### src/rtl/exc_pipe_if.sv
// Trap request channel from the exception pipeline to the CSR unit.
// The master raises trap_vld with a stable cause/tval until the slave accepts with trap_ready.
interface exc_pipe_if #(
  parameter int XLEN = 64
);
  logic            trap_vld;
  logic            trap_ready;
  logic [XLEN-1:0] trap_cause;
  logic [XLEN-1:0] trap_val;

  modport master (
    output trap_vld,
    output trap_cause,
    output trap_val,
    input  trap_ready
  );

  modport slave (
    input  trap_vld,
    input  trap_cause,
    input  trap_val,
    output trap_ready
  );
endinterface

### src/rtl/exc_pipe.sv
// Exception/trap unit for the rv6 core.
// Each instruction's exception record travels through NSTG-1 registered stages. At the
// combinational commit stage that record is merged with any commit-stage exception and with
// pending interrupts. One trap per event is offered to the CSR unit, and the handshake is
// followed by a single-cycle flush of the whole pipeline.
module exc_pipe #(
  parameter int XLEN = 64,
  parameter int NSTG = 4,
  parameter int CW   = 6,
  parameter int NIRQ = 16
) (
  input  logic                 clk,
  input  logic                 rst,
  input  logic [NSTG-1:0]      inj_vld,
  input  logic [NSTG*CW-1:0]   inj_cause,
  input  logic [NSTG*XLEN-1:0] inj_val,
  input  logic [NSTG-2:0]      stall,
  input  logic [NSTG-2:0]      flush,
  input  logic                 commit_vld,
  input  logic [NIRQ-1:0]      irq_pend,
  input  logic                 irq_en,
  exc_pipe_if.master           trap,
  output logic                 t_flush,
  output logic                 busy
);

  localparam int NREG = NSTG - 1;
  localparam int IW   = $clog2(NIRQ);

  typedef enum logic [1:0] {
    IDLE  = 2'd0,
    REQ   = 2'd1,
    FLUSH = 2'd2
  } state_t;

  state_t state, state_nxt;

  // Registered stage records, gathered for commit-stage access
  logic [NREG-1:0] stg_v;
  logic [CW-1:0]   stg_cause [NREG];
  logic [XLEN-1:0] stg_val   [NREG];

  // Commit-stage merge
  logic            sync_v;
  logic [CW-1:0]   sync_cause;
  logic [XLEN-1:0] sync_val;
  logic            irq_evt;
  logic            trap_evt;
  logic [IW-1:0]   irq_idx;
  logic [XLEN-1:0] evt_cause;
  logic [XLEN-1:0] evt_val;

  // Latched trap presented to the CSR unit
  logic [XLEN-1:0] cause_q;
  logic [XLEN-1:0] val_q;

  // Interrupt lines that take part in the fixed-priority chain
  function automatic logic is_fixed(input int n);
    return (n == 11) || (n == 3) || (n == 7) || (n == 9) || (n == 1) || (n == 5);
  endfunction

  // Interrupt selection: 11 > 3 > 7 > 9 > 1 > 5, then the other lines, lowest index first
  function automatic logic [IW-1:0] irq_pick(input logic [NIRQ-1:0] p);
    logic [IW-1:0] idx;
    idx = '0;
    for (int n = NIRQ - 1; n >= 0; n--) begin
      if (p[n] && !is_fixed(n)) idx = IW'(n);
    end
    if (p[5])  idx = IW'(5);
    if (p[1])  idx = IW'(1);
    if (p[9])  idx = IW'(9);
    if (p[7])  idx = IW'(7);
    if (p[3])  idx = IW'(3);
    if (p[11]) idx = IW'(11);
    return idx;
  endfunction

  // ---- Registered stages 0..NSTG-2 ----
  for (genvar g = 0; g < NREG; g++) begin : g_stg
    logic            v;
    logic [CW-1:0]   cause;
    logic [XLEN-1:0] val;
    logic            cv;
    logic [CW-1:0]   cc;
    logic [XLEN-1:0] cvl;

    if (g == 0) begin : g_first
      assign cv  = 1'b0;
      assign cc  = '0;
      assign cvl = '0;
    end else begin : g_rest
      assign cv  = stg_v[g-1];
      assign cc  = stg_cause[g-1];
      assign cvl = stg_val[g-1];
    end

    // Valid bit: reset/trap flush, then branch squash, then carry-or-inject, else capture while stalled
    always_ff @(posedge clk) begin
      if (rst || t_flush || flush[g]) begin
        v <= 1'b0;
      end else if (!stall[g]) begin
        v <= cv | inj_vld[g];
      end else if (!v && inj_vld[g]) begin
        v <= 1'b1;
      end
    end

    // Payload: the older, carried exception wins over a new injection; contents are don't-care while v=0
    always_ff @(posedge clk) begin
      if (!stall[g]) begin
        if (cv) begin
          cause <= cc;
          val   <= cvl;
        end else begin
          cause <= inj_cause[g*CW +: CW];
          val   <= inj_val[g*XLEN +: XLEN];
        end
      end else if (!v) begin
        cause <= inj_cause[g*CW +: CW];
        val   <= inj_val[g*XLEN +: XLEN];
      end
    end

    assign stg_v[g]     = v;
    assign stg_cause[g] = cause;
    assign stg_val[g]   = val;
  end

  // ---- Commit stage (combinational) ----
  // Pick the synchronous exception: the carried record if present, otherwise a commit-stage injection
  always_comb begin
    sync_v     = stg_v[NREG-1] | inj_vld[NSTG-1];
    sync_cause = inj_cause[(NSTG-1)*CW +: CW];
    sync_val   = inj_val[(NSTG-1)*XLEN +: XLEN];
    if (stg_v[NREG-1]) begin
      sync_cause = stg_cause[NREG-1];
      sync_val   = stg_val[NREG-1];
    end
  end

  assign irq_evt  = commit_vld && irq_en && (|irq_pend);
  assign trap_evt = commit_vld && (irq_evt || sync_v);
  assign irq_idx  = irq_pick(irq_pend);

  // Build the mcause/tval pair for this cycle's event; interrupts take precedence over exceptions
  always_comb begin
    evt_cause = '0;
    evt_val   = '0;
    if (irq_evt) begin
      evt_cause[XLEN-1]  = 1'b1;
      evt_cause[IW-1:0]  = irq_idx;
    end else begin
      evt_cause[CW-1:0]  = sync_cause;
      evt_val            = sync_val;
    end
  end

  // ---- Trap FSM ----
  // State register
  always_ff @(posedge clk) begin
    if (rst) state <= IDLE;
    else     state <= state_nxt;
  end

  // Next state: accept one event in IDLE, hold in REQ until accepted, flush for one cycle
  always_comb begin
    state_nxt = state;
    case (state)
      IDLE:    if (trap_evt)        state_nxt = REQ;
      REQ:     if (trap.trap_ready) state_nxt = FLUSH;
      FLUSH:                        state_nxt = IDLE;
      default:                      state_nxt = IDLE;
    endcase
  end

  // Capture the trap only when leaving IDLE so cause/tval stay stable throughout REQ
  always_ff @(posedge clk) begin
    if (rst) begin
      cause_q <= '0;
      val_q   <= '0;
    end else if (state == IDLE && trap_evt) begin
      cause_q <= evt_cause;
      val_q   <= evt_val;
    end
  end

  assign trap.trap_vld   = (state == REQ);
  assign trap.trap_cause = cause_q;
  assign trap.trap_val   = val_q;
  assign t_flush         = (state == FLUSH);
  assign busy            = (state != IDLE);

endmodule

### src/flat_wrapper.sv
// flat-port wrapper written by rule: the top's interface ports become plain ports
module exc_pipe_flat 
#(
  parameter int XLEN = 64,
  parameter int NSTG = 4,
  parameter int CW   = 6,
  parameter int NIRQ = 16
)
  (clk, rst, inj_vld, inj_cause, inj_val, stall, flush, commit_vld, irq_pend, irq_en, t_flush, busy, trap_trap_vld, trap_trap_cause, trap_trap_val, trap_trap_ready);
  exc_pipe_if #(.XLEN(XLEN)) trap_i ();
  input  logic clk;
  input  logic rst;
  input  logic [NSTG-1:0] inj_vld;
  input  logic [NSTG*CW-1:0] inj_cause;
  input  logic [NSTG*XLEN-1:0] inj_val;
  input  logic [NSTG-2:0] stall;
  input  logic [NSTG-2:0] flush;
  input  logic commit_vld;
  input  logic [NIRQ-1:0] irq_pend;
  input  logic irq_en;
  output logic t_flush;
  output logic busy;
  output wire logic [$bits(trap_i.trap_vld)-1:0] trap_trap_vld;
  output wire logic [$bits(trap_i.trap_cause)-1:0] trap_trap_cause;
  output wire logic [$bits(trap_i.trap_val)-1:0] trap_trap_val;
  input wire logic [$bits(trap_i.trap_ready)-1:0] trap_trap_ready;
  assign trap_trap_vld = trap_i.trap_vld;
  assign trap_trap_cause = trap_i.trap_cause;
  assign trap_trap_val = trap_i.trap_val;
  assign trap_i.trap_ready = trap_trap_ready;
  exc_pipe #(.XLEN(XLEN), .NSTG(NSTG), .CW(CW), .NIRQ(NIRQ)) u_core (.clk(clk), .rst(rst), .inj_vld(inj_vld), .inj_cause(inj_cause), .inj_val(inj_val), .stall(stall), .flush(flush), .commit_vld(commit_vld), .irq_pend(irq_pend), .irq_en(irq_en), .trap(trap_i), .t_flush(t_flush), .busy(busy));
endmodule
### config.mk
export PLATFORM = asap7
export DESIGN_NAME = exc_pipe_flat
export DESIGN_NICKNAME = d
export VERILOG_FILES = /design/src/rtl/exc_pipe_if.sv /design/src/rtl/exc_pipe.sv /design/src/flat_wrapper.sv
export SDC_FILE = /design/constraint.sdc
export NUM_CORES = 1
export LEC_CHECK = 0
export BUFFER_PORTS_ARGS = -buffer_cell BUFx3_ASAP7_75t_R
export CAP_MARGIN = 20
export CORE_MARGIN = 1
export CORE_UTILIZATION = 50
export CORNER = BC
export CTS_CLUSTER_SIZE = 24
export DETAILED_ROUTE_END_ITERATION = 10
export GPL_TIMING_DRIVEN = 1
export PLACE_DENSITY = 0.74
export SYNTH_ARGS = -nofsm -noshare
export SYNTH_HDL_FRONTEND = slang
export SYNTH_SLANG_ARGS = --single-unit
### constraint.sdc
# times in ps, capacitances in fF
create_clock -name clk -period 325 [get_ports clk]
set_input_delay 48.75 -clock clk [delete_from_list [all_inputs] [get_ports clk]]
set_output_delay 48.75 -clock clk [all_outputs]
set_load 0.5 [all_outputs]
### asap7_excerpts/config.mk
# Excerpt of asap7/config.mk
# A value set with ?= is a default, which the design's own settings replace.
export DONT_USE_CELLS          = *x1p*_ASAP7* *xp*_ASAP7*
export DONT_USE_CELLS          += SDF* ICG*
export MIN_ROUTING_LAYER       ?= M2
export MIN_CLK_ROUTING_LAYER   ?= M4
export MAX_ROUTING_LAYER       ?= M7
### asap7_excerpts/tech.lef
# Excerpt of asap7/lef/asap7_tech_1x_201209.lef
LAYER M2
  TYPE ROUTING ;
  DIRECTION HORIZONTAL ;
  WIDTH 0.018 ;
  PITCH 0.045 0.036 ;
END M2
LAYER M3
  TYPE ROUTING ;
  DIRECTION VERTICAL ;
  PITCH 0.036 ;
  WIDTH 0.018 ;
END M3
LAYER M4
  TYPE ROUTING ;
  DIRECTION HORIZONTAL ;
  PITCH 0.048 ;
  WIDTH 0.024 ;
END M4
LAYER M5
  TYPE ROUTING ;
  DIRECTION VERTICAL ;
  PITCH 0.048 ;
  WIDTH 0.024 ;
END M5
LAYER M6
  TYPE ROUTING ;
  DIRECTION HORIZONTAL ;
  PITCH 0.064 ;
  WIDTH 0.032 ;
END M6
LAYER M7
  TYPE ROUTING ;
  DIRECTION VERTICAL ;
  PITCH 0.064 ;
  WIDTH 0.032 ;
  TYPE ROUTING ;
  DIRECTION VERTICAL ;
END M7
# Excerpt of asap7/lef/asap7sc7p5t_28_R_1x_220121a.lef
SITE asap7sc7p5t
  CLASS CORE ;
  SIZE 0.054 BY 0.270 ;
END asap7sc7p5t
### asap7_excerpts/setRC.tcl
# Excerpt of asap7/setRC.tcl
# Resistance in kohm and capacitance in fF, per um of wire. Final timing uses extracted values instead.
set_layer_rc -layer M2 -resistance 4.62311E-02 -capacitance 1.84542E-01
set_layer_rc -layer M3 -resistance 3.63251E-02 -capacitance 1.53955E-01
set_layer_rc -layer M4 -resistance 2.03083E-02 -capacitance 1.89434E-01
set_layer_rc -layer M5 -resistance 1.93005E-02 -capacitance 1.71593E-01
set_layer_rc -layer M6 -resistance 1.18619E-02 -capacitance 1.76146E-01
set_layer_rc -layer M7 -resistance 1.25311E-02 -capacitance 1.47030E-01
set_wire_rc -signal -resistance 3.23151E-02 -capacitance 1.73323E-01
set_wire_rc -clock -resistance 5.13971E-02 -capacitance 1.44549E-01
### asap7_excerpts/cells.lib
/* Excerpt of the cell library that the flow read, with its values unchanged. Cells: for some kinds
   of gate, the type with the most instances after synthesis of run 1. It also covers part of the
   worst setup path after synthesis of run 1. Delay tables are given for some arcs of that path, cut
   to the rows and columns near its slews and loads. Of an arc's conditions, only those that set its
   delay on the path are kept. The other tables are samples, cut to their first index points. All
   files have the units and conditions of the first. Other cells, attributes and tables are omitted.
   */
/* asap7/lib/NLDM/asap7sc7p5t_AO_RVT_FF_nldm_211120.lib.gz */
library (asap7sc7p5t_AO_RVT_FF_nldm_211120) {
  delay_model : table_lookup;
  capacitive_load_unit (1,ff);
  leakage_power_unit : "1pW";
  time_unit : "1ps";
  voltage_unit : "1V";
  nom_temperature : 0;
  nom_voltage : 0.77;
  operating_conditions (PVT_0P77V_0C) {
    process : 1;
    temperature : 0;
    voltage : 0.77;
  }
  lu_table_template (delay_template_7x7_x1) {
    variable_1 : input_net_transition;
    variable_2 : total_output_net_capacitance;
  }
  cell (AOI22x1_ASAP7_75t_R) {
    area : 0.1458;
    pin (Y) {
      direction : output;
      function : "(!A1 * !B1) + (!A1 * !B2) + (!A2 * !B1) + (!A2 * !B2)";
      timing () {
        related_pin : "A2";
        timing_sense : negative_unate;
        timing_type : combinational;
        when : "(A1 * !B1 * B2)";
        cell_rise (delay_template_7x7_x1) {
          index_1 ("5, 10, 20");
          index_2 ("0.72, 1.44");
          values ( \
            "8.3588, 10.314", \
            "9.84388, 11.6912", \
            "12.3143, 14.6556" \
          );
        }
      }
    }
    pin (A1) {
      direction : input;
      capacitance : 1.19891;
      rise_capacitance : 1.19891;
      fall_capacitance : 1.18192;
    }
    pin (A2) {
      direction : input;
      capacitance : 1.33496;
      rise_capacitance : 1.33496;
      fall_capacitance : 1.33453;
    }
    pin (B1) {
      direction : input;
      capacitance : 1.10319;
      rise_capacitance : 1.10246;
      fall_capacitance : 1.10319;
    }
    pin (B2) {
      direction : input;
      capacitance : 1.24856;
      rise_capacitance : 1.23395;
      fall_capacitance : 1.24856;
    }
  }
}
/* asap7/lib/NLDM/asap7sc7p5t_INVBUF_RVT_FF_nldm_220122.lib.gz */
library (asap7sc7p5t_INVBUF_RVT_FF_nldm_211120) {
  lu_table_template (delay_template_7x7_x1) {
    variable_1 : input_net_transition;
    variable_2 : total_output_net_capacitance;
  }
  cell (BUFx2_ASAP7_75t_R) {
    area : 0.0729;
    leakage_power () {
      value : 86.9786;
    }
    pin (Y) {
      direction : output;
      function : "A";
    }
    pin (A) {
      direction : input;
      capacitance : 0.577042;
      rise_capacitance : 0.577042;
      fall_capacitance : 0.576706;
    }
  }
  cell (BUFx6f_ASAP7_75t_R) {
    area : 0.1458;
    pin (Y) {
      direction : output;
      function : "A";
      timing () {
        related_pin : "A";
        timing_sense : positive_unate;
        timing_type : combinational;
        cell_fall (delay_template_7x7_x1) {
          index_1 ("10, 20");
          index_2 ("2.88, 5.76, 11.52, 23.04, 46.08");
          values ( \
            "13.3651, 14.9841, 17.745, 22.5971, 31.841", \
            "16.4406, 18.0847, 20.795, 25.6444, 34.9128" \
          );
        }
      }
    }
    pin (A) {
      direction : input;
      capacitance : 1.33316;
      rise_capacitance : 1.33316;
      fall_capacitance : 1.32962;
    }
  }
}
/* asap7/lib/NLDM/asap7sc7p5t_OA_RVT_FF_nldm_211120.lib.gz */
library (asap7sc7p5t_OA_RVT_FF_nldm_211120) {
  lu_table_template (delay_template_7x7_x1) {
    variable_1 : input_net_transition;
    variable_2 : total_output_net_capacitance;
  }
  power_lut_template (power_template_7x7_x1) {
    variable_1 : input_transition_time;
    variable_2 : total_output_net_capacitance;
  }
  cell (OA211x2_ASAP7_75t_R) {
    area : 0.11664;
    leakage_power () {
      value : 109.87;
    }
    pin (Y) {
      direction : output;
      function : "(A1 * B * C) + (A2 * B * C)";
      timing () {
        related_pin : "A1";
        timing_sense : positive_unate;
        timing_type : combinational;
        cell_rise (delay_template_7x7_x1) {
          index_1 ("10, 20");
          index_2 ("1.44, 2.88, 5.76");
          values ( \
            "20.7787, 23.5675, 28.3545", \
            "23.5121, 26.3686, 31.1376" \
          );
        }
      }
      internal_power () {
        related_pin : "C";
        when : "(!A1 * A2 * B)";
        rise_power (power_template_7x7_x1) {
          index_1 ("5, 10");
          index_2 ("1.44, 2.88, 5.76");
          values ( \
            "0.241871, 0.248194, 0.257926", \
            "0.239628, 0.245737, 0.255553" \
          );
        }
      }
    }
    pin (A1) {
      direction : input;
      capacitance : 0.541166;
      rise_capacitance : 0.536639;
      fall_capacitance : 0.541166;
    }
    pin (A2) {
      direction : input;
      capacitance : 0.570419;
      rise_capacitance : 0.570067;
      fall_capacitance : 0.570419;
    }
    pin (B) {
      direction : input;
      capacitance : 0.437017;
      rise_capacitance : 0.437017;
      fall_capacitance : 0.430291;
    }
    pin (C) {
      direction : input;
      capacitance : 0.447261;
      rise_capacitance : 0.447261;
      fall_capacitance : 0.439142;
    }
  }
  cell (OA21x2_ASAP7_75t_R) {
    area : 0.10206;
    pin (Y) {
      direction : output;
      function : "(A1 * B) + (A2 * B)";
      timing () {
        related_pin : "A2";
        timing_sense : positive_unate;
        timing_type : combinational;
        cell_fall (delay_template_7x7_x1) {
          index_1 ("5, 10, 20");
          index_2 ("2.88, 5.76, 11.52");
          values ( \
            "19.3758, 23.4994, 30.7403", \
            "20.7219, 24.8418, 32.0861", \
            "23.7336, 27.8441, 35.063" \
          );
        }
      }
    }
    pin (A1) {
      direction : input;
      capacitance : 0.618357;
      rise_capacitance : 0.61012;
      fall_capacitance : 0.618357;
    }
    pin (A2) {
      direction : input;
      capacitance : 0.64849;
      rise_capacitance : 0.64849;
      fall_capacitance : 0.648421;
    }
    pin (B) {
      direction : input;
      capacitance : 0.636321;
      rise_capacitance : 0.636321;
      fall_capacitance : 0.629252;
    }
  }
}
/* asap7/lib/NLDM/asap7sc7p5t_SIMPLE_RVT_FF_nldm_211120.lib.gz */
library (asap7sc7p5t_SIMPLE_RVT_FF_nldm_250407) {
  lu_table_template (delay_template_7x7) {
    variable_1 : input_net_transition;
    variable_2 : total_output_net_capacitance;
  }
  cell (NAND2x1_ASAP7_75t_R) {
    area : 0.08748;
    cell_leakage_power : 73.0228;
    leakage_power () {
      value : 73.0228;
    }
    pin (Y) {
      direction : output;
      function : "(!A) + (!B)";
    }
    pin (A) {
      direction : input;
      capacitance : 1.07898;
      rise_capacitance : 1.07898;
      fall_capacitance : 1.04531;
    }
    pin (B) {
      direction : input;
      capacitance : 1.08055;
      rise_capacitance : 1.07894;
      fall_capacitance : 1.08055;
    }
  }
  cell (OR4x1_ASAP7_75t_R) {
    area : 0.10206;
    pin (Y) {
      direction : output;
      function : "(A) + (B) + (C) + (D)";
      timing () {
        related_pin : "D";
        timing_sense : positive_unate;
        timing_type : combinational;
        cell_fall (delay_template_7x7) {
          index_1 ("5, 10, 20, 40");
          index_2 ("0.72, 1.44, 2.88, 5.76, 11.52");
          values ( \
            "25.4774, 28.3551, 33.0621, 40.9857, 55.1036", \
            "26.2724, 29.148, 33.85, 41.7729, 55.8902", \
            "27.7786, 30.6621, 35.3639, 43.2724, 57.4055", \
            "30.1552, 33.0999, 37.8695, 45.8455, 59.9948" \
          );
        }
      }
    }
    pin (A) {
      direction : input;
      capacitance : 0.65693;
      rise_capacitance : 0.65693;
      fall_capacitance : 0.65538;
    }
    pin (B) {
      direction : input;
      capacitance : 0.613645;
      rise_capacitance : 0.602144;
      fall_capacitance : 0.613645;
    }
    pin (C) {
      direction : input;
      capacitance : 0.612334;
      rise_capacitance : 0.599666;
      fall_capacitance : 0.612334;
    }
    pin (D) {
      direction : input;
      capacitance : 0.630443;
      rise_capacitance : 0.61667;
      fall_capacitance : 0.630443;
    }
  }
}
/* asap7/lib/NLDM/asap7sc7p5t_SEQ_RVT_FF_nldm_220123.lib */
library (asap7sc7p5t_SEQ_RVT_FF_nldm_220123) {
  power_lut_template (passive_power_template_7x1) {
    variable_1 : input_transition_time;
  }
  cell (DFFHQNx1_ASAP7_75t_R) {
    area : 0.2916;
    leakage_power () {
      value : 150.698;
    }
    pin (QN) {
      direction : output;
      function : "IQN";
    }
    pin (CLK) {
      direction : input;
      capacitance : 0.52201;
      rise_capacitance : 0.517449;
      fall_capacitance : 0.52201;
      internal_power () {
        when : "(!D * !QN)";
        fall_power (passive_power_template_7x1) {
          index_1 ("5, 10, 20");
          values ( \
            "0.729938, 0.724046, 0.718802" \
          );
        }
      }
    }
    pin (D) {
      direction : input;
      capacitance : 0.62135;
      rise_capacitance : 0.62135;
      fall_capacitance : 0.619256;
    }
    ff (IQN,IQNN) {
      clocked_on : "CLK";
      next_state : "!D";
    }
  }
}
### After elaboration in Yosys (flattened, before gate mapping)

Index checks and enable logic that the tools add are counted.

| storage, ports and cells | value |
|---|---|
| bits in registers | 286 |
| output and inout port bits | 131 |

| cells by class | value |
|---|---|
| reductions and logical operators | 19 |
| multiplexer cells | 47 |
| bitwise operators | 3 |
| eq/ne operators | 10 |

Operators by type and width:

| kind | count |
|---|---|
| two-way mux 64 bit | 10 |
| two-way mux 4 bit | 17 |
| two-way mux 6 bit | 9 |
| OR reduction 16 bit | 1 |
| inequality test 2 x 1 -> 1 bit, second input constant | 5 |
| logical AND 1 bit | 7 |
| two-way mux 1 bit | 7 |
| two-way mux 2 bit | 3 |
| inequality test 2 bit, second input constant | 3 |
| logical OR 1 bit | 5 |
| one-hot mux 2 bit (2 select lines) | 1 |
| zero test 1 bit | 3 |
| bitwise OR 1 bit | 3 |
| equality test 2 x 1 -> 1 bit, second input constant | 1 |
| equality test 2 bit, second input constant | 1 |
| zero test 2 bit | 1 |
| AND reduction 2 bit | 1 |
| nonzero test 2 bit | 1 |

### Depth between registers and ports, before layout

Gate-level depths: netlist of run 1.

| logic depth | value |
|---|---|
| depth in word-level cells | 17 |
| mapped depth | 7 |
| depth with buffers taken out | 5 |

### Worst setup path after synthesis of run 1

Ideal clock, no wire load.

| timing path | value |
|---|---|
| path type | input port to flip-flop |
| start | input port irq_pend[4] |
| end | register u_core.cause_q[2], in the netlist u_core.trap.trap_cause[2] |
| setup slack | 107.5 ps |
| arrival time | 202.4 ps |
| required time | 309.8 ps |
| path buffers | 2 |
| stages | 7 |
| cell sequence | OR4x1 OR4x1 OA21x2 BUFx6f BUFx6f AOI22x1 OA211x2 |

| between the ends | value |
|---|---|
| word-level cells in the longest chain between the ends | 10 |
| elaborated cells between the ends (all ways) | 15 |
| those cells by class | mux (10); reduce/logical (5) |

Ends and longest elaborated chain:

| element | RTL line | source |
|---|---|---|
| from (decl) | flat_wrapper.sv:19 | `input logic [NIRQ-1:0] irq_pend;` |
| two-way mux 4 bit (3 in a row) | exc_pipe.sv:67 | `if (p[n] && !is_fixed(n)) idx = IW'(n);` |
| two-way mux 4 bit | exc_pipe.sv:69 | `if (p[5]) idx = IW'(5);` |
| two-way mux 4 bit | exc_pipe.sv:70 | `if (p[1]) idx = IW'(1);` |
| two-way mux 4 bit | exc_pipe.sv:71 | `if (p[9]) idx = IW'(9);` |
| two-way mux 4 bit | exc_pipe.sv:72 | `if (p[7]) idx = IW'(7);` |
| two-way mux 4 bit | exc_pipe.sv:73 | `if (p[3]) idx = IW'(3);` |
| two-way mux 4 bit | exc_pipe.sv:74 | `if (p[11]) idx = IW'(11);` |
| two-way mux 4 bit | exc_pipe.sv:149 | `if (irq_evt) begin` |
| to (signal assigned) | exc_pipe.sv:182 | `cause_q <= evt_cause;` |
| to (decl) | exc_pipe.sv:54 | `logic [XLEN-1:0] cause_q;` |

Parallel ways exist; a longest one is shown, timed or not.
A chain may end at the register's enable or synchronous reset.

### Final worst setup path of run 1

| timing path | value |
|---|---|
| start | register u_core.g_stg[2].v |
| end | register u_core.g_stg[2].val[29] |

| between the ends | value |
|---|---|
| word-level cells in the longest chain between the ends | 1 |

Ends and longest elaborated chain:

| element | RTL line | source |
|---|---|---|
| from (decl) | exc_pipe.sv:80 | `logic v;` |
| from (signal assigned) | exc_pipe.sv:102 | `v <= cv \| inj_vld[g];` |
| inequality test 2 bit (no source line) | n/a |  |
| to (signal assigned) | exc_pipe.sv:113 | `val <= cvl;` |
| to (signal assigned) | exc_pipe.sv:116 | `val <= inj_val[g*XLEN +: XLEN];` |
| to (signal assigned) | exc_pipe.sv:120 | `val <= inj_val[g*XLEN +: XLEN];` |
| to (decl) | exc_pipe.sv:82 | `logic [XLEN-1:0] val;` |

Every way passes these cells.

### The excerpt's cells in the synthesized netlist of run 1

Cells by type:

| cell type | count | area of all instances (um^2) |
|---|---|---|
| DFFHQNx1 | 286 | 83.398 |
| NAND2x1 | 188 | 16.446 |
| OA211x2 | 164 | 19.129 |
| BUFx2 | 159 | 11.591 |
| OA21x2 | 52 | 5.307 |
| OR4x1 | 5 | 0.510 |
| BUFx6f | 3 | 0.437 |
| AOI22x1 | 1 | 0.146 |
| other types (21) | 534 | 52.444 |
| all cells | 1,392 | 189.409 |

### Worst setup path after synthesis of run 1, arc by arc

Ideal clock, no wire load.

| start of the path | value |
|---|---|
| path type | input port to flip-flop |
| arrival at the input port | 48.8 ps |

Arcs:

| cell type | timing arc | transitions | slew at the input (ps) | load capacitance (fF) | arc delay (ps) | arrival at the output (ps) |
|---|---|---|---|---|---|---|
| OR4x1 | D->Y | fall->fall | 0.0 | 4.82 | 37.6 | 86.4 |
| OR4x1 | D->Y | fall->fall | 29.9 | 0.65 | 28.7 | 115.0 |
| OA21x2 | A2->Y | fall->fall | 9.7 | 3.15 | 21.0 | 136.1 |
| BUFx6f | A->Y | fall->fall | 12.7 | 9.55 | 17.6 | 153.7 |
| BUFx6f | A->Y | fall->fall | 11.6 | 12.22 | 18.5 | 172.2 |
| AOI22x1 | A2->Y | fall->rise | 13.8 | 0.54 | 10.3 | 182.5 |
| OA211x2 | A1->Y | rise->rise | 12.5 | 0.62 | 19.9 | 202.4 |

| at the end point | value |
|---|---|
| arrival time | 202.4 ps |
| required time | 309.8 ps |
| setup slack | 107.5 ps |

==> results of run 1 <==
## cells by family (layout without fill, tap and decap cells)
logic type / count (synthesis) / after routing / synth area share
DFF: 286 / 286 / 0.440
buffers and inverters: 260 / 785 / 0.0894
and+or+nand+nor: 305 / 305 / 0.143
other: 1 / 57 / 0.000231
AOI/OAI and AO/OA: 540 / 540 / 0.328
## worst min path at each step
| stage | depth (start not counted) | startpoint | end |
|---|---|---|---|
| after global routing | 4 | inj_val[200] | u_core.trap.trap_val[8] |
| after CTS | 3 | inj_val[50] | u_core.g_stg[0].val[50] |
| after detailed placement | 1 | u_core.trap.trap_val[32] | u_core.trap.trap_val[32] |
| after global placement | 1 | u_core.g_stg[2].val[55] | u_core.g_stg[2].val[55] |
| after floorplan | 1 | u_core.g_stg[2].cause[4] | u_core.g_stg[2].cause[4] |
| final | 4 | inj_val[200] | u_core.trap.trap_val[8] |
## per-stage QoR
stage                     setup WS (ps)   util
after floorplan                     107      -
after global placement             55.2  0.591
after detailed placement           54.1  0.591
after CTS                          73.6  0.648
after global routing               66.5  0.657
final                              72.6  0.657
## metal layers
layer | vias up | share of wire | GRT usage
M2 | 7728 | 0.35 | 0.265
M6 | 0 | 0 | 0
M3 | 1045 | 0.47 | 0.242
M7 | - | 0 | 0
M4 | 300 | 0.12 | 0.0498
M5 | 0 | 0.064 | 0.0473
M1 | 5802 | - | -
## registers in the layout (all words and copies together), names as in the netlist
name and flops:
u_core.state 2, u_core.g_stg.val 192, u_core.g_stg.cause 18, u_core.g_stg.v 3
u_core.trap.trap_cause 7, u_core.trap.trap_val 64
## power by group through the flow
stage | sequential [W] | clock (W) | combinational [W]
after CTS | 0.00153 | 0.00111 | 0.000597
after global routing | 0.00153 | 0.00116 | 0.000638
after floorplan | 0.00155 | 0 | 0.000372
after global placement | 0.00156 | 0 | 0.000544
after detailed placement | 0.00156 | 0 | 0.000548
final | 0.00153 | 0.00111 | 0.000612
## worst reg2reg max path, delay by kind of cell, from the launching register on
family	cells	stage delay [ps]
buffers and inverters	2	81
AO/OA/AOI/OAI	2	60
flip-flops	1	68
AND/OR/NAND/NOR	1	30
## area by class of cell
class                      instances  area share
clock buffer                      61      0.0346
sequential                       286       0.341
multi-input combinational        845       0.365
inverter                          92      0.0165
timing repair buffer             631       0.215
tap                              142      0.0169
clock inverter                     1    0.000298
tie                               57      0.0102
## cells in the final DEF, fill, tap and decap left out, types with 24 or more instances in the layout
cell type  count
OAI22x1       50
AO21x1       106
TIELOx1       57
BUFx3        401
INVx1         92
NOR2x1        83
BUFx8         30
AOI21x1      117
DFFHQNx1     285
BUFx2        234
NAND2x1      186
OA211x2      164
OAI21x1       24
OA21x2        52
==> reports/metrics.yaml, run 1 <==
status: "finished clean"
drv_cap: 0
min_path_type: "in2reg"
placed_cell_area_sq_um: 220
yosysWarningCount: 1
grt_usage: 0.123
power_per_cell_area_nw_per_um2: 13300
critPathKind: "reg2reg"
clkTransAtPathRegs_ps: 12
synthFlopType: "DFFHQNx1"
clock_path_buffers: 3
fp-row-count: 71
ys_seq_area_frac: 0.440
worst_r2r_endpoint: "u_core.g_stg[2].val[29]"
io_pins: 442
worst_slew_pin_slew_ps: 203
antenna_left: 0
path_buf_inv: 2
cts_setup_buffers: 0
dp_hpwl_microns: 3550
synth_top_cell_area_share: 0.440
cts_tree: "built"
fp.dieArea_sq_um: 461
arrival_ps: 308
slowest_delay_ps: 68
crit_path_max_fanout: 29
max_freq_mhz: 3960
synthToLayoutAreaGrowth_pct: 29.0
synth_top_cells_by_count: "DFFHQNx1 (286), NAND2x1 (188), OA211x2 (164)"
drt-pass1-iter-count: 6
postCtsHoldBufs: 174
portBuffers: 384
cts.sinks: 286
grt_pass1_vias: 14000
avgSynthCellArea_sq_um: 0.136
period_minus_slack_ps: 252
sequentialPowerShare: 0.470
fp.dieH_microns: 21.5
wl_per_cell_microns: 2.29
endpoint: "u_core.g_stg[2].val[29]"
yosysTopAreaCell: "DFFHQNx1"
start_util: 0.510
crit_chain: "INVx1 > NAND2x2 > BUFx3 > OA211x2 > AOI21x1"
wl_m4_microns: 575
crit_slowest_cell: "DFFHQNx3"
viasPerCell: 7.03
clock_tree.root_cell: "BUFx4"
p_clk_frac: 0.342
hold_viol: 0
final_area_sq_um: 244
synth_area_leaders: "DFFHQNx1 (44%), OA211x2 (10%), NAND2x1 (8.7%)"
grt_start_max_net_pins: 89
cp-startpoint: "u_core.g_stg[2].v"
fin_skew_ps: 4.66
end_kind: "flop"
ys_types: 29
crit_cells: 5
gp_congestion: 0.570
power.switching_w: 0.000830
max-slew-margin-rel: 0.367
setup_viol: 0
wl_m2_microns: 1690
multi_input_area_sq_um: 89.2
slew_violations: 0
r2r_slack_ps: 73
rr_worst_depth: 5
overflow: 0
synth.most_common_cell: "DFFHQNx1"
drt_iter0_drc: 389
worstPathRequired_ps: 380
drc: 0
diodes: 0
routed_wirelength_microns: 4840
total_power_w: 0.00325
register_area_sq_um: 83.4
rsz0062_at_grt: "no"
num_vias: 14900
drive_gt1_frac: 0.472
cts_resized: 0
hold_ws_ps: 3.27
insertion_delay_ps: 71
fin_crit_sh: 0.777
nNetsFinal: 2259
startpoint_type: "flop"
peakVddDrop_mv: 3.53
syn-cell-area_sq_um: 189
rr_startpoint: "u_core.g_stg[2].v"
htreeDepth: 2
dr_wl_m3_microns: 2260
die_w_microns: 21.5
grt_pass1_wl_microns: 7290
fill_cells: 1827
tns_ps: 0
netlist_instances: 1392
dp.cells: 1832
power.share.switching: 0.255
async_reset_ff_frac: 0
leakage_nw: 140
ys_seq_elements: 286
combPwrFrac: 0.188
fin_cells: 2115
intPower_w: 0.00242
crit_family: "buffers and inverters"
cts_made_buffers: 35
core-area_sq_um: 372
No activity file was read; power rests on OpenSTA's default activity.
==> inputs of run 2 (changes only) <==
--- a/config.mk
+++ b/config.mk
@@ -8,7 +8,7 @@
 export BUFFER_PORTS_ARGS = -buffer_cell BUFx3_ASAP7_75t_R
 export CAP_MARGIN = 20
 export CORE_MARGIN = 1
-export CORE_UTILIZATION = 50
+export CORE_UTILIZATION = 48
 export CORNER = BC
 export CTS_CLUSTER_SIZE = 24
 export DETAILED_ROUTE_END_ITERATION = 10
==> constraint.sdc (replaced) <==
# times in ps, capacitances in fF
create_clock -name clk -period 210 [get_ports clk]
set_input_delay 31.5 -clock clk [delete_from_list [all_inputs] [get_ports clk]]
set_output_delay 31.5 -clock clk [all_outputs]
set_load 0.5 [all_outputs]
==> run 2 against run 1 <==
  * The run now ends with setup timing unresolved
  * Power rose by 61%
  * Cell count increased by 21%
  * Design area is 14% higher
  * Worst hold slack better by 2.1 ps
  * Count of clock-buffer cells in the layout down 12
  * Utilization rose by 5.7 points
  * Global-route usage is 0.68 points higher
  * Wire length is 23% higher
  * Sequential share of layout area is 4.3 points lower
  * Die area up 3.8%
  * Flip-flop and latch count is the same
  * Largest cell class unchanged
  * Highest routed layer unchanged
==> reports/metrics.yaml, run 2 (synthesis results as in run 1) <==
status: "complete, but fails checks"
violations: "setup timing"
cp-startpoint: "u_core.g_stg[2].v"
largest_register_ffs: 192  # unchanged
hold_viol: 0  # unchanged
die_w_microns: 21.9  # +1.9%
crit_family: "flip-flops"
power.share.switching: 0.265  # +0.00982
synthToLayoutAreaGrowth_pct: 47.4
setup_viol: 24  # +24
worstHoldStart: "inj_val[197]"
critPathKind: "reg2reg"
routed_wirelength_microns: 5960  # +23%
cts_tree: "built"
htreeDepth: 2  # unchanged
total_power_w: 0.00525  # +61%
cts.sinks: 286  # unchanged
grt_usage: 0.130  # +0.00679
core-area_sq_um: 391  # +5.1%
path_buf_inv: 1  # -1
fin_skew_ps: 4.35  # -0.318 ps
insertion_delay_ps: 73  # +2 ps
worstPathRequired_ps: 279  # -101 ps
arrival_ps: 320  # +12 ps
crit_path_max_fanout: 76  # +160%
io_pins: 442  # unchanged
final_cell_mix: "BUFx2 (644), BUFx3 (418), DFFHQNx1 (285)"
viasPerCell: 6.95  # -1.2%
overflow: 0  # unchanged
combPwrFrac: 0.227  # +0.039
worst_slew_pin_slew_ps: 268  # +65.1 ps
antenna_left: 0  # unchanged
sequentialPowerShare: 0.451  # -0.019
grt_pass1_vias: 15700  # +12%
start_util: 0.485  # -0.0248
crit_chain: "BUFx24 > NAND2x1 > OA21x2 > OAI22x1"
power_per_cell_area_nw_per_um2: 18800  # +41%
clkTransAtPathRegs_ps: 12  # about the same
dp_hpwl_microns: 3750  # +5.7%
fp-row-count: 73  # +2.8%
num_vias: 17800  # +20%
nNetsFinal: 2711  # +20%
holdPathEnd: "u_core.trap.trap_val[5]"
diodes: 0  # unchanged
p_clk_frac: 0.322  # -0.020
grt_pass1_wl_microns: 8020  # +10%
fin_crit_sh: 1.20  # +0.419
startpoint_type: "flop"
regMostFlops: "u_core.g_stg.val"
max-slew-margin-rel: 0.164  # -0.203
cts_made_buffers: 35  # unchanged
wl_per_cell_microns: 2.32  # +1.6%
portBuffers: 384  # unchanged
leakage_nw: 164  # +17%
rsz0062_at_grt: "yes"
hold_depth: 5  # +1
r2r_slack_ps: -41  # -114 ps
grt_start_max_net_pins: 77  # -13%
tns_ps: -716  # -716 ps
drt_iter0_drc: 372  # -4.4%
peakVddDrop_mv: 7.54  # +110%
drv_cap: 0  # unchanged
rr_startpoint: "u_core.g_stg[2].v"
crit_slowest_cell: "DFFHQNx3"
worst_r2r_endpoint: "u_core.trap.trap_val[24]"
rr_worst_depth: 4  # -1
drc: 0  # unchanged
slew_violations: 0  # unchanged
slowest_delay_ps: 60  # -7 ps
clock_tree.root_cell: "BUFx4"
gp_congestion: 0.567  # -0.51%
clock_path_buffers: 3  # unchanged
final_common_cell: "BUFx2"
drt-pass1-iter-count: 4  # -2
intPower_w: 0.00386  # +59%
end_kind: "flop"
power.switching_w: 0.00139  # +68%
worst_slack_ps: -41.1  # -114 ps
fp.dieArea_sq_um: 478  # +3.8%
max_freq_mhz: 3980  # +0.55%
fp.dieH_microns: 21.9  # +1.9%
period_minus_slack_ps: 251  # -1.37 ps
drive_gt1_frac: 0.569  # +0.0974
min_path_type: "in2reg"
## run 2: cell types whose count changed in the layout (fill, tap and decap cells not counted)
cell          before  now
CKINVDCx5p33       0    1
NAND2x2            2    3
BUFx4f            11    2
BUFx3            401  418
NAND2x1          186  185
BUFx2            234  644
INVx3              1    6
BUFx12             2    4
BUFx24             0    1
AOI21x1          117  118
BUFx6f             9   27
## run 2: worst max path at each step
stage | end | slack [ps] | cells after the start
final | u_core.trap.trap_val[24] | -41 | 4
after CTS | busy | 4 | 4
after detailed placement | u_core.trap.trap_val[13] | 2 | 8
after global placement | u_core.trap.trap_val[16] | 2 | 7
after global routing | u_core.trap.trap_val[16] | -19 | 4
after floorplan | u_core.trap.trap_cause[2] | 10 | 7
## run 2: metrics by stage
| step | worst slack (ps) | utilization | hold slack [ps] | cell area (sq um) | std cells |
|---|---|---|---|---|---|
| final | -41.1 | 0.715 | 5.36 | 279 | 2565 |
| after global routing | -19.0 | 0.715 | 0.0927 | 279 | 2565 |
| after CTS | 4.20 | 0.668 | -17.0 | 261 | 2315 |
| after detailed placement | 2.16 | 0.574 | 35.2 | 224 | 1871 |
| after global placement | 2.03 | 0.574 | 35.1 | 224 | 1871 |
| after floorplan | 9.71 | - | 31.0 | 192 | 1448 |
## run 2: metal layers
metal  global-route usage  vias to the layer above  routed length [microns]
M7                      0                        -                        0
M6                      0                        0                        0
M5                 0.0499                        0                      328
M4                 0.0414                      348                      636
M3                  0.270                     1417                     3050
M2                  0.274                     9360                     1940
M1                      -                     6702                        -
## run 2: power groups by stage
stage,logic (W),clock network (W),registers (W)
final,0.00119,0.00169,0.00237
after global routing,0.00123,0.00176,0.00238
after CTS,0.00106,0.00169,0.00237
after detailed placement,0.000879,0,0.00242
after global placement,0.000873,0,0.00242
after floorplan,0.000576,0,0.00240
## run 2: layout make-up
class                           instances  area, sq um
Fill cell                            1596          111
Multi-Input combinational cell        846         89.4
Inverter                               92         4.02
Tie cell                               57         2.49
Clock buffer                           49         7.51
Tap cell                              146         4.26
Timing Repair Buffer                 1082         87.3
Clock inverter                          7        0.758
Sequential cell                       286         83.4
## run 2: repair_timing
item / in CTS / in global routing
resized for setup: 0 / 1
setup buffers: 1 / 0
hold buffers: 387 / 249
setup endpoints to repair: 1 / 32
cloned: 0 / 1
pin swaps: 0 / 1
hold endpoints to repair: 261 / 128
## run 2: worst reg2reg max path, stage by stage (launching register included)
cell,delay (ps)
DFFHQNx3,60
BUFx24,29
NAND2x1,127
OA21x2,22
OAI22x1,9
==> inputs of run 3 (changes only) <==
--- a/config.mk
+++ b/config.mk
@@ -7,6 +7,7 @@
 export LEC_CHECK = 0
 export BUFFER_PORTS_ARGS = -buffer_cell BUFx3_ASAP7_75t_R
 export CAP_MARGIN = 20
+export CORE_ASPECT_RATIO = 0.9
 export CORE_MARGIN = 1
 export CORE_UTILIZATION = 48
 export CORNER = BC
==> run 3 against run 2 <==
  * The flow still finishes with violations (setup timing)
  * Wire length decreased by 4.5%
  * Non-clock buffer count decreased by 70
  * Cell count decreased by 2.9%
  * Clock power about the same
  * First-iteration DRC count increased by 20%
  * Die area about the same
  * Clock skew increased by 0.16 ps
  * Sequential power about the same
  * Highest routed layer unchanged
  * Count of clock-buffer cells in the layout increased by 11
  * Utilization decreased by 1.2 points
==> reports/metrics.yaml, run 3 (synthesis results as in run 1) <==
overflow: 0  # unchanged
crit_chain: "INVx1 > NAND2x2 > BUFx24 > OAI22x1 > AO21x1 > BUFx2"
clkTransAtPathRegs_ps: 12  # about the same
worst_slack_ps: -5.74  # +35.3 ps
dp_hpwl_microns: 3660  # -2.4%
wl_per_cell_microns: 2.28  # -1.7%
wl_m2_microns: 1880  # -3.5%
leakage_nw: 161  # -2.0%
cts_setup_buffers: 0  # -1
routed_wirelength_microns: 5690  # -4.5%
worst_slew_pin_slew_ps: 119  # -148 ps
fill_cells: 1620  # +1.5%
clock_tree.root_cell: "BUFx4"
fin_cells: 2491  # -2.9%
die_w_microns: 22.9  # +4.9%
regMostFlops: "u_core.g_stg.val"
max-slew-margin-rel: 0.627  # +0.463
cts_resized: 0  # unchanged
arrival_ps: 277  # -43 ps
power.switching_w: 0.00136  # -2.6%
placed_cell_area_sq_um: 224  # -0.31%
nNetsFinal: 2640  # -2.6%
fp.dieH_microns: 20.8  # -4.7%
insertion_delay_ps: 71  # -2 ps
grt_pass1_wl_microns: 8010  # about the same
wl_m4_microns: 628  # -1.3%
end_kind: "flop"
p_clk_frac: 0.327  # +0.005
dp.cells: 1859  # -0.64%
intPower_w: 0.00387  # +0.22%
top_layer: "M5"
final_area_sq_um: 274  # -2.0%
peakVddDrop_mv: 8.46  # +12%
power_per_cell_area_nw_per_um2: 19100  # +1.5%
gp_congestion: 0.585  # +3.3%
num_vias: 17200  # -3.7%
status: "complete, but fails checks"
dr_wl_m3_microns: 2860  # -6.0%
combPwrFrac: 0.220  # -0.007
portBuffers: 384  # unchanged
final_cell_mix: "BUFx2 (585), BUFx3 (415), DFFHQNx1 (285)"
drive_gt1_frac: 0.557  # -0.0121
sequentialPowerShare: 0.453  # +0.002
slowest_delay_ps: 64  # +3 ps
crit_path_max_fanout: 42  # -45%
critPathKind: "reg2reg"
grt_pass1_vias: 15600  # -0.88%
setup_viol: 14  # -42%
cts_made_buffers: 35  # unchanged
drt_iter0_drc: 447  # +20%
core-area_sq_um: 389  # -0.33%
drc: 0  # unchanged
htreeDepth: 2  # unchanged
final_common_cell: "BUFx2"
crit_slowest_cell: "DFFHQNx3"
fp.dieArea_sq_um: 478  # about the same
fin_crit_sh: 1.03  # -0.168
slew_violations: 0  # unchanged
drv_cap: 0  # unchanged
antenna_left: 0  # unchanged
period_minus_slack_ps: 216  # -35.3 ps
viasPerCell: 6.89  # -0.80%
worstPathRequired_ps: 271  # -7 ps
diodes: 0  # unchanged
fin_skew_ps: 4.50  # +0.156 ps
max_freq_mhz: 4640  # +16%
drt-pass1-iter-count: 4  # unchanged
power.share.switching: 0.259  # -0.00561
hold_viol: 0  # unchanged
clock_path_buffers: 3  # unchanged
largest_register_ffs: 192  # unchanged
min_path_type: "in2reg"
synthToLayoutAreaGrowth_pct: 44.4
startpoint_type: "flop"
io_pins: 442  # unchanged
start_util: 0.486  # +0.00160
grt_start_max_net_pins: 58  # -25%
cts.sinks: 286  # unchanged
grt_usage: 0.129  # -0.000674
cts_tree: "built"
violations: "setup timing"
fp-row-count: 69  # -5.5%
run 3: cell count changes in the layout (fill, tap and decap cells not counted):
cell,before,now
BUFx3,418,415
AOI21x1,118,117
BUFx6f,27,25
BUFx4f,2,8
BUFx8,30,32
INVx3,6,1
BUFx12,4,1
BUFx2,644,585
NAND2x2,3,2
CKINVDCx5p33,1,0
NAND2x1,185,186
run 3: final timing paths:
kind / cells after the start / endpoint / start / slack [ps]
setup / recovery: 6 / u_core.g_stg[2].val[27] / u_core.g_stg[2].v / -6
hold / removal: 5 / u_core.g_stg[1].val[34] / inj_val[98] / 3
hold reg to reg: 1 / u_core.g_stg[2].val[33] / u_core.g_stg[2].val[33] / 36
setup reg to reg: 6 / u_core.g_stg[2].val[27] / u_core.g_stg[2].v / -6
run 3: what timing repair did:
item,in CTS,in global routing
hold buffers,386,185
hold endpoints to repair,260,124
endpoints found under the setup margin,0,4
run 3: final cells by class:
cell class	instances	area, sq um	share of cell area
multi-input cells	845	89.2	0.326
clock buffers	60	8.30	0.0303
well taps	138	4.02	0.0147
flip-flops and latches	286	83.4	0.305
repair buffers	1012	82.0	0.300
inverters	92	4.02	0.0147
clock inverters	1	0.0729	0.000266
tie cells	57	2.49	0.00911
run 3: through the flow:
stage / worst slack (ps) / total power (W) / TNS (ps) / utilization / hold slack (ps)
finish: -5.74 / 0.00522 / -60.9 / 0.703 / 2.80
global route: -18.3 / 0.00534 / -304 / 0.703 / -0.577
CTS: 5.59 / 0.00512 / 0 / 0.668 / -13.5
detailed placement: -4.74 / 0.00329 / -4.78 / 0.574 / 35.3
global placement: -4.92 / 0.00328 / -4.92 / 0.574 / 35.2
floorplan: 9.71 / 0.00297 / 0 / - / 31.0
run 3: worst max-delay path: cells and delay by family (launching register included):
family | cells | cell delay, ps
flip-flops | 1 | 64
AO/OA/AOI/OAI | 2 | 37
AND/OR/NAND/NOR | 1 | 12
buffers and inverters | 3 | 56
run 3: power by group through the flow:
stage / Clock (W) / Combinational [W] / Sequential [W]
floorplan: 0 / 0.000576 / 0.00240
global placement: 0 / 0.000866 / 0.00242
detailed placement: 0 / 0.000872 / 0.00242
CTS: 0.00171 / 0.00105 / 0.00237
global route: 0.00177 / 0.00119 / 0.00238
finish: 0.00171 / 0.00115 / 0.00237
run 3: layer usage:
layer	global-route usage	vias up
M6	0	0
M4	0.0394	351
M3	0.269	1315
M2	0.278	8946
M1	-	6563
M5	0.0423	0
M7	0	-
